<file path="src/rtl/idli_pkg.sv">
// Shared types and constants for the idli core.
//   sqi_data_t   : one 4b nibble on the SQI bus.
//   SQI_CMD_READ : SQI memory read command byte.
//   fet_state_t  : fetch unit phase (GAP, CMD, ADDR, DUMMY, DATA).
//   max_u        : elaboration-time maximum of two unsigned values.
package idli_pkg;

  typedef logic [3:0] sqi_data_t;

  localparam logic [7:0] SQI_CMD_READ = 8'h03;

  typedef enum logic [2:0] {
    GAP,
    CMD,
    ADDR,
    DUMMY,
    DATA
  } fet_state_t;

  function automatic int unsigned max_u(input int unsigned a, input int unsigned b);
    return (a > b) ? a : b;
  endfunction

endpackage

</file>
<file path="src/rtl/idli_fetch_m.sv">
// Instruction fetch unit. Issues the SQI read sequence (command, address,
// dummy turnaround) and then streams instruction/immediate nibbles from
// memory to the decoder, one nibble per cycle, tracking the word PC.
//
// Ports:
//   i_fet_gck          clock
//   i_fet_rst_n        asynchronous active-low reset
//   i_fet_stall        backend cannot accept a nibble this cycle
//   i_fet_redirect     abandon the stream and restart at i_fet_redirect_pc
//   i_fet_redirect_pc  redirect target word address
//   o_sqi_cs_n         memory chip select (active-low)
//   o_sqi_sck_en       enable for the externally gated memory clock
//   o_sqi_data         command/address nibble to memory
//   o_sqi_oe           drive o_sqi_data onto the bus
//   i_sqi_data         data nibble from memory
//   o_fet_enc          nibble to decode
//   o_fet_enc_vld      o_fet_enc is valid
//   o_fet_pc           word PC of the word currently streaming
module idli_fetch_m
  import idli_pkg::*;
#(
  parameter logic [15:0] RESET_PC      = 16'h0000,
  parameter int unsigned ADDR_NIBBLES  = 6,
  parameter int unsigned DUMMY_NIBBLES = 2
) (
  input  logic        i_fet_gck,
  input  logic        i_fet_rst_n,
  input  logic        i_fet_stall,
  input  logic        i_fet_redirect,
  input  logic [15:0] i_fet_redirect_pc,
  output logic        o_sqi_cs_n,
  output logic        o_sqi_sck_en,
  output sqi_data_t   o_sqi_data,
  output logic        o_sqi_oe,
  input  sqi_data_t   i_sqi_data,
  output sqi_data_t   o_fet_enc,
  output logic        o_fet_enc_vld,
  output logic [15:0] o_fet_pc
);

  localparam int unsigned CNT_MAX = max_u(max_u(2, ADDR_NIBBLES), max_u(DUMMY_NIBBLES, 4));
  localparam int unsigned CNT_W   = $clog2(CNT_MAX);
  localparam int unsigned ADDR_W  = 4 * ADDR_NIBBLES;

  fet_state_t        state_q, state_d;
  logic [CNT_W-1:0]  cnt_q, cnt_d;
  logic [15:0]       pc_q, pc_d;

  logic              advance;
  logic [ADDR_W-1:0] byte_addr;
  logic [ADDR_W-1:0] addr_sh;
  logic [CNT_W-1:0]  addr_idx;

  always_ff @(posedge i_fet_gck or negedge i_fet_rst_n) begin
    if (!i_fet_rst_n) begin
      state_q <= CMD;
      cnt_q   <= '0;
      pc_q    <= RESET_PC;
    end else begin
      state_q <= state_d;
      cnt_q   <= cnt_d;
      pc_q    <= pc_d;
    end
  end

  // Redirect beats stall: either one freezes the memory clock this cycle.
  assign advance = ~i_fet_stall & ~i_fet_redirect;

  // Byte address of the current word, sent most-significant nibble first.
  assign byte_addr = ADDR_W'({pc_q, 1'b0});
  assign addr_idx  = CNT_W'(ADDR_NIBBLES - 1) - cnt_q;
  assign addr_sh   = byte_addr >> {addr_idx, 2'b00};

  assign o_fet_enc = i_sqi_data;
  assign o_fet_pc  = pc_q;

  always_comb begin
    state_d       = state_q;
    cnt_d         = cnt_q;
    pc_d          = pc_q;
    o_sqi_cs_n    = 1'b1;
    o_sqi_sck_en  = 1'b0;
    o_sqi_data    = '0;
    o_sqi_oe      = 1'b0;
    o_fet_enc_vld = 1'b0;

    unique case (state_q)
      GAP: begin
        if (advance) state_d = CMD;
      end
      CMD: begin
        o_sqi_cs_n   = 1'b0;
        o_sqi_sck_en = advance;
        o_sqi_oe     = 1'b1;
        o_sqi_data   = (cnt_q == '0) ? SQI_CMD_READ[7:4] : SQI_CMD_READ[3:0];
        if (advance) begin
          if (cnt_q == CNT_W'(1)) begin
            state_d = ADDR;
            cnt_d   = '0;
          end else begin
            cnt_d = cnt_q + CNT_W'(1);
          end
        end
      end
      ADDR: begin
        o_sqi_cs_n   = 1'b0;
        o_sqi_sck_en = advance;
        o_sqi_oe     = 1'b1;
        o_sqi_data   = addr_sh[3:0];
        if (advance) begin
          if (cnt_q == CNT_W'(ADDR_NIBBLES - 1)) begin
            state_d = (DUMMY_NIBBLES == 0) ? DATA : DUMMY;
            cnt_d   = '0;
          end else begin
            cnt_d = cnt_q + CNT_W'(1);
          end
        end
      end
      DUMMY: begin
        o_sqi_cs_n   = 1'b0;
        o_sqi_sck_en = advance;
        if (advance) begin
          if (cnt_q == CNT_W'(DUMMY_NIBBLES - 1)) begin
            state_d = DATA;
            cnt_d   = '0;
          end else begin
            cnt_d = cnt_q + CNT_W'(1);
          end
        end
      end
      DATA: begin
        o_sqi_cs_n    = 1'b0;
        o_sqi_sck_en  = advance;
        o_fet_enc_vld = advance;
        if (advance) begin
          if (cnt_q == CNT_W'(3)) begin
            cnt_d = '0;
            pc_d  = pc_q + 16'd1;
            // Re-issue the address on wrap instead of trusting the memory's own wrap.
            if (pc_q == 16'hFFFF) state_d = GAP;
          end else begin
            cnt_d = cnt_q + CNT_W'(1);
          end
        end
      end
      default: begin
        state_d = GAP;
        cnt_d   = '0;
      end
    endcase

    if (i_fet_redirect) begin
      state_d = GAP;
      cnt_d   = '0;
      pc_d    = i_fet_redirect_pc;
    end

    // Reset state is CMD, but the bus must be idle while reset is held.
    if (!i_fet_rst_n) begin
      o_sqi_cs_n    = 1'b1;
      o_sqi_sck_en  = 1'b0;
      o_sqi_data    = '0;
      o_sqi_oe      = 1'b0;
      o_fet_enc_vld = 1'b0;
    end
  end

endmodule

</file>
<file path="config.mk">
export PLATFORM = asap7
export DESIGN_NAME = idli_fetch_m
export DESIGN_NICKNAME = d
export VERILOG_FILES = /design/src/rtl/idli_pkg.sv /design/src/rtl/idli_fetch_m.sv
export SDC_FILE = /design/constraint.sdc
export NUM_CORES = 1
export LEC_CHECK = 0
export BUFFER_PORTS_ARGS = -buffer_cell BUFx2_ASAP7_75t_R
export CORE_ASPECT_RATIO = 1.75
export CORE_MARGIN = 1.5
export CORE_UTILIZATION = 54
export CORNER = TC
export CTS_CLUSTER_SIZE = 20
export DETAILED_ROUTE_END_ITERATION = 16
export GPL_ROUTABILITY_DRIVEN = 0
export MAX_ROUTING_LAYER = M5
export PLACE_DENSITY = 0.79
export SKIP_LAST_GASP = 1
export SYNTH_ARGS = -nofsm -noshare
export SYNTH_HDL_FRONTEND = slang
export SYNTH_SLANG_ARGS = --single-unit
export TNS_END_PERCENT = 30
</file>
<file path="constraint.sdc">
# times in ps, capacitances in fF
create_clock -name i_fet_gck -period 352 [get_ports i_fet_gck]
set_input_delay 35.2 -clock i_fet_gck [delete_from_list [all_inputs] [get_ports i_fet_gck]]
set_output_delay 35.2 -clock i_fet_gck [all_outputs]
set_load 5 [all_outputs]
</file>
-- Word-level counts from Yosys, hierarchy flattened
Cells that the tools add are included.
- register bits after elaboration: 22
- bits in latches: 0
- RAM bits: 0
- bits in read-only memories: 0
- bits of input ports: 24
- output and inout bits: 28
- logic and storage cells: 76
- memories: 0
- add/sub/neg operators: 3
- $mul: 0
- divide/modulo/power cells: 0
- $lt $le $gt $ge: 0
- equality and inequality tests: 20
- shift operators: 1
- multiplexer cells: 35
- bitwise operators: 3
- reduce and logical (&&, ||, !) cells: 11
- operators with widths (operator ; count):
    2-to-1 mux 16 bit ; 4
    2-to-1 mux 3 bit ; 18
    inequality test 3 bit, second input constant ; 10
    right shift 17 x 5 -> 4 bit ; 1
    adder 16 x 1 -> 16 bit, second input constant ; 1
    equality test 16 bit, second input constant ; 1
    case mux 3 bit (5 select lines) ; 1
    case mux 3 bit (4 select lines) ; 1
    AND reduction 10 bit ; 1
    equality test 3 x 2 -> 1 bit, second input constant ; 3
    2-to-1 mux 1 bit ; 8
    case mux 4 bit (2 select lines) ; 1
    equality test 3 x 1 -> 1 bit, second input constant ; 2
    equality test 3 bit, second input constant ; 2
    zero test 3 bit ; 2
    nonzero test 2 bit ; 3
    2-to-1 mux 4 bit ; 1
    AND reduction 4 bit ; 1
    OR reduction 2 bit ; 2
    OR reduction 4 bit ; 1
    adder 3 x 1 -> 3 bit, second input constant ; 1
    inequality test 3 x 1 -> 1 bit, second input constant ; 1
    AND reduction 3 bit ; 1
    subtractor 3 bit, first input constant ; 1
    other kinds (4) ; 5

-- Logic depth before layout (Yosys ltp)
- depth after elaboration: 6
- mapped depth: 7
- gate-level depth less buffers: 5

-- Least setup slack after synthesis
Ideal clock, no wire load.
- path type: register -> register
- from: register pc_q[0], in the netlist o_fet_pc[0]
- to: register pc_q[11], in the netlist o_fet_pc[11]
- library setup time: 24.3 ps
- arrival time: 281.5 ps
- data required time: 327.7 ps
- slack: 46.2 ps
- stages on the path, launching flop included: 7
- buffers on the path: 1
- clock period less this slack: 305.8 ps
- cells stage by stage: DFFASRHQNx1 > BUFx6f > OR4x1 > OR4x1 > OR3x2 > OR4x1 > AOI21x1
- longest elaborated chain between the ends: 5
- RTL lines (item ; RTL line ; text):
    start, declared ; idli_fetch_m.sv:47 ; logic [15:0] pc_q, pc_d;
    start signal, assigned ; idli_fetch_m.sv:62 ; pc_q <= pc_d;
    adder 16 x 1 -> 16 bit ; idli_fetch_m.sv:138 ; pc_d = pc_q + 16'd1;
    2-to-1 mux 16 bit ; idli_fetch_m.sv:136 ; if (cnt_q == CNT_W'(3)) begin
    2-to-1 mux 16 bit ; idli_fetch_m.sv:135 ; if (advance) begin
    2-to-1 mux 16 bit ; idli_fetch_m.sv:87 ; unique case (state_q)
    2-to-1 mux 16 bit ; idli_fetch_m.sv:152 ; if (i_fet_redirect) begin
Every way passes these cells. The select of a mux whose other input is x is not followed.
A chain may end at the register's enable or synchronous reset.

-- Worst setup path after layout
- from: register state_q[1]
- to: output port o_sqi_data[0]
- longest elaborated chain between the ends: 3
- elaborated cells between the ends (all ways): 4
- classes of those cells: eq/ne (2); mux (2)
- RTL lines (item ; RTL line ; text):
    start, declared ; idli_fetch_m.sv:45 ; fet_state_t state_q, state_d;
    start signal, assigned ; idli_fetch_m.sv:60 ; state_q <= state_d;
    equality test 3 x 2 -> 1 bit / equality test 3 x 1 -> 1 bit (equally long branches) ; idli_fetch_m.sv:87 ;
    case mux 4 bit (2 select lines) * ; idli_fetch_m.sv:87 ;
    2-to-1 mux 4 bit * ; idli_fetch_m.sv:159 ; if (!i_fet_rst_n) begin
    end, declared ; idli_fetch_m.sv:33 ; output sqi_data_t o_sqi_data,
Every way passes the cells marked *; elsewhere a longest branch is shown, timed or not.

==> flow_summary_export.csv <==
group,metric,value,unit
critical_path,cp-startpoint,"state_q[1]",
grt,grt_usage,9.65,%
floorplan,die-area,99.6,um2
sta,worst_slew_pin_slew,132,ps
logic_synthesis,synth_area_leader_cell,"DFFASRHQNx1",
detailed_routing,drc,0,
logic_synthesis,synthAdderAreaFrac,0.510,%
logic_synthesis,synth_seq_cells,22,
logic_synthesis,ys_seq_area_share,32.4,%
logic_synthesis,yosys.area.top_type_share,32.4,%
critical_path,cpMaxStageDelayCell,"DFFASRHQNx1",
critical_path,crit_fanout,8,
sta,fin_crit_sh,96.7,%
final_layout,layout_commonest_cell,"BUFx2",
detailed_routing,vias,2189,
detailed_routing,drt_wl_total,601,um
clocking,cts_buffers,3,
logic_synthesis,syn_avg_cell_area,0.121,um2
power,leakage,24.0,nW
logic_synthesis,ys_warn_count,1,
critical_path,reg2regPathDepth,5,
sta,hold_viol,0,
final_layout,syn_to_final_growth,25.5,%
clocking,h-tree-depth,1,
power,p_int,0.109,mW
clocking,hold_buffers,4,
logic_synthesis,synth_compound_area_share,21.8,%
critical_path,endpoint,"o_sqi_data[0]",
critical_path,r2r_end,"o_fet_pc[11]",
sta,finClkSkew,5.03,ps
detailed_routing,wl_m2,194,um
place,dp.cells,339,
place,numPortBuffers,43,
clocking,cts_buffer_depth,2,
logic_synthesis,synth_xor_area_share,5.62,%
logic_synthesis,synth-simple-area-share,29.3,%
sta,rsz0062_at_grt,"false",
critical_path,worstPathArrival,305,ps
detailed_routing,dr.pass1.iters,2,
place,hpwl,491,um
clocking,clock-sinks,22,
floorplan,die_h,12.1,um
power,ir_drop,1930,uV
logic_synthesis,synthCells,213,
sta,slew_viol_final,0,
sta,whs,1.69,ps
critical_path,cpMostUsedCell,"AND2x2",
sta,setup_viol,0,
detailed_routing,wl_m3,332,um
clocking,post-cts-setup-buffers,0,
power,power.share.clock,23.6,%
logic_synthesis,yosysUniqueCellTypes,30,
sta,max-slew-margin-rel,58.6,%
clocking,cts-root-buf,"BUFx2",
grt,grt-ovfl-total,0,
floorplan,ios,52,
power,seq_power_share,38.4,%
detailed_routing,viasPerCell,6.29,
power,swShare,37.9,%
critical_path,max_stage_delay,70,ps
clocking,cts_resized,0,
logic_synthesis,netlist_area,25.7,um2
detailed_routing,m4_length,47,um
critical_path,r2r_setup_slack,31,ps
floorplan,row_count,33,
floorplan,start_util,55.7,%
logic_synthesis,synth_comb_area_leader,"simple AND/OR/NAND/NOR gates",
critical_path,crit_chain,"BUFx3 > INVx1 > AND2x2 > AND3x1 > AND2x2 > AO221x1 > BUFx2",
grt,grt_pass1_wl,963,um
floorplan,coreArea,46.2,um2
detailed_routing,ant_nets,0,
power,power_frac_comb,38.0,%
power,power_density,5470,nW/um2
sta,finalSetupTns,0,ps
final_layout,final_cell_mix,"BUFx2, INVx1, DFFASRHQNx1, TIEHIx1, AO21x1",
floorplan,die_x,8.22,um
sta,min_period,340,ps
status,status,"complete, no violations",
clocking,cts_tree,"done",
critical_path,regToRegStartpoint,"o_fet_pc[1]",
final_layout,nNetsFinal,307,
flow_run,drv_cap,0,
final_layout,antennaDiodeCount,0,
critical_path,end_kind,"output port",
detailed_routing,drt_iter0_markers,63,
critical_path,cp.required,317,ps
clocking,clk_latency,49,ps
grt,grt_pass1_vias,2109,
final_layout,drive_gt1_share,41.5,%
sta,fmax,2.94,GHz
power,switchingPower,0.0669,mW
detailed_routing,wl_per_cell,1.73,um
critical_path,start_kind,"register",
clocking,clk_pin_slew,39,ps
grt,grt_start_max_net_pins,21,
logic_synthesis,yosys-top-cells-area,"DFFASRHQNx1, OA211x2, AO21x1",
worst_hold_path,hold_path_class,"input port to register",
final_layout,final_cells,348,
critical_path,worstSetupPathType,"register to output port",
layer usage:
metal  GRT usage (%)  vias to the layer above  part of all wire [%]
M7                 -                        -                     0
M6                 -                        0                     0
M5              2.49                        0                   4.5
M4              2.01                       34                   7.8
M3              16.8                      121                    55
M2              14.4                     1188                    32
M1                 -                      846                     -
power groups by stage:
stage / registers, mW / clock network (mW) / logic [mW]
final: 0.0678 / 0.0416 / 0.0670
after global routing: 0.0681 / 0.0436 / 0.0702
after CTS: 0.0677 / 0.0413 / 0.0669
after detailed placement: 0.0696 / 0 / 0.0659
after global placement: 0.0694 / 0 / 0.0657
after floorplan: 0.0689 / 0 / 0.0502
logic make-up (layout without fill, tap and decap cells):
kind of cell / Yosys count / in the layout
adder cells (fa/ha/maj): 1 / 1
flip-flops: 22 / 22
AND/OR/NAND/NOR: 82 / 82
AO/OA/AOI/OAI: 52 / 52
other: 1 / 22
XOR/XNOR: 9 / 9
buffers and inverters: 46 / 94
registers in the layout, summed over array words and instances (netlist names):
signal,count
cnt_q,3
o_fet_pc,16
state_q,3
final cells by class:
| class | count | area, um2 |
|---|---|---|
| tie | 22 | 0.962 |
| clock buffer | 4 | 0.394 |
| tap | 66 | 1.92 |
| inverter | 29 | 1.27 |
| sequential | 22 | 8.34 |
| multi-input combinational | 144 | 14.7 |
| timing repair buffer | 61 | 4.64 |
| fill | 280 | 13.9 |
synth_stat cells:
cell type / n
OR3x2: 1
NOR2x1: 12
INVx1: 29
OR3x1: 13
DFFASRHQNx1: 22
BUFx2: 15
AO21x1: 16
BUFx6f: 1
AND3x2: 1
OAI21x1: 4
AND4x1: 4
AOI21x1: 1
XNOR2x2: 8
XOR2x2: 1
AND2x2: 11
OA21x2: 9
OR5x1: 2
TIEHIx1: 1
BUFx3: 1
AO32x1: 2
MAJx2: 1
AND3x1: 10
NAND2x1: 11
OR4x1: 10
AO221x1: 2
OA211x2: 14
OAI22x1: 2
NOR3x1: 1
OR2x2: 6
AO22x1: 2
per-stage QoR:
step	utilization [%]	setup WS [ps]	instance area (um2)	total power [mW]
6_report	69.8	11.5	32.3	0.176
4_1_cts	69.7	11.5	32.2	0.176
5_1_grt	69.8	0.239	32.3	0.182
2_1_floorplan	-	46.2	26.6	0.119
3_5_place_dp	68.2	35.6	31.5	0.136
3_3_place_gp	68.2	40.4	31.5	0.135
critical path: cells and delay by family, from the launching register on:
family | cells | cell delay [ps]
AOI/OAI and AO/OA | 1 | 29
and+or+nand+nor | 3 | 78
buffers and inverters | 3 | 78
DFF | 1 | 70
worst min path at each step:
stage | startpoint | cells after the start | to
final | i_fet_redirect_pc[12] | 3 | o_fet_pc[12]
after global routing | i_fet_redirect_pc[12] | 3 | o_fet_pc[12]
after CTS | i_fet_redirect_pc[7] | 3 | o_fet_pc[7]
after detailed placement | i_fet_rst_n | 1 | o_fet_pc[11]
after global placement | i_fet_rst_n | 1 | o_fet_pc[11]
after floorplan | i_fet_rst_n | 0 | state_q[0]
(Power assumes the default switching activity.)
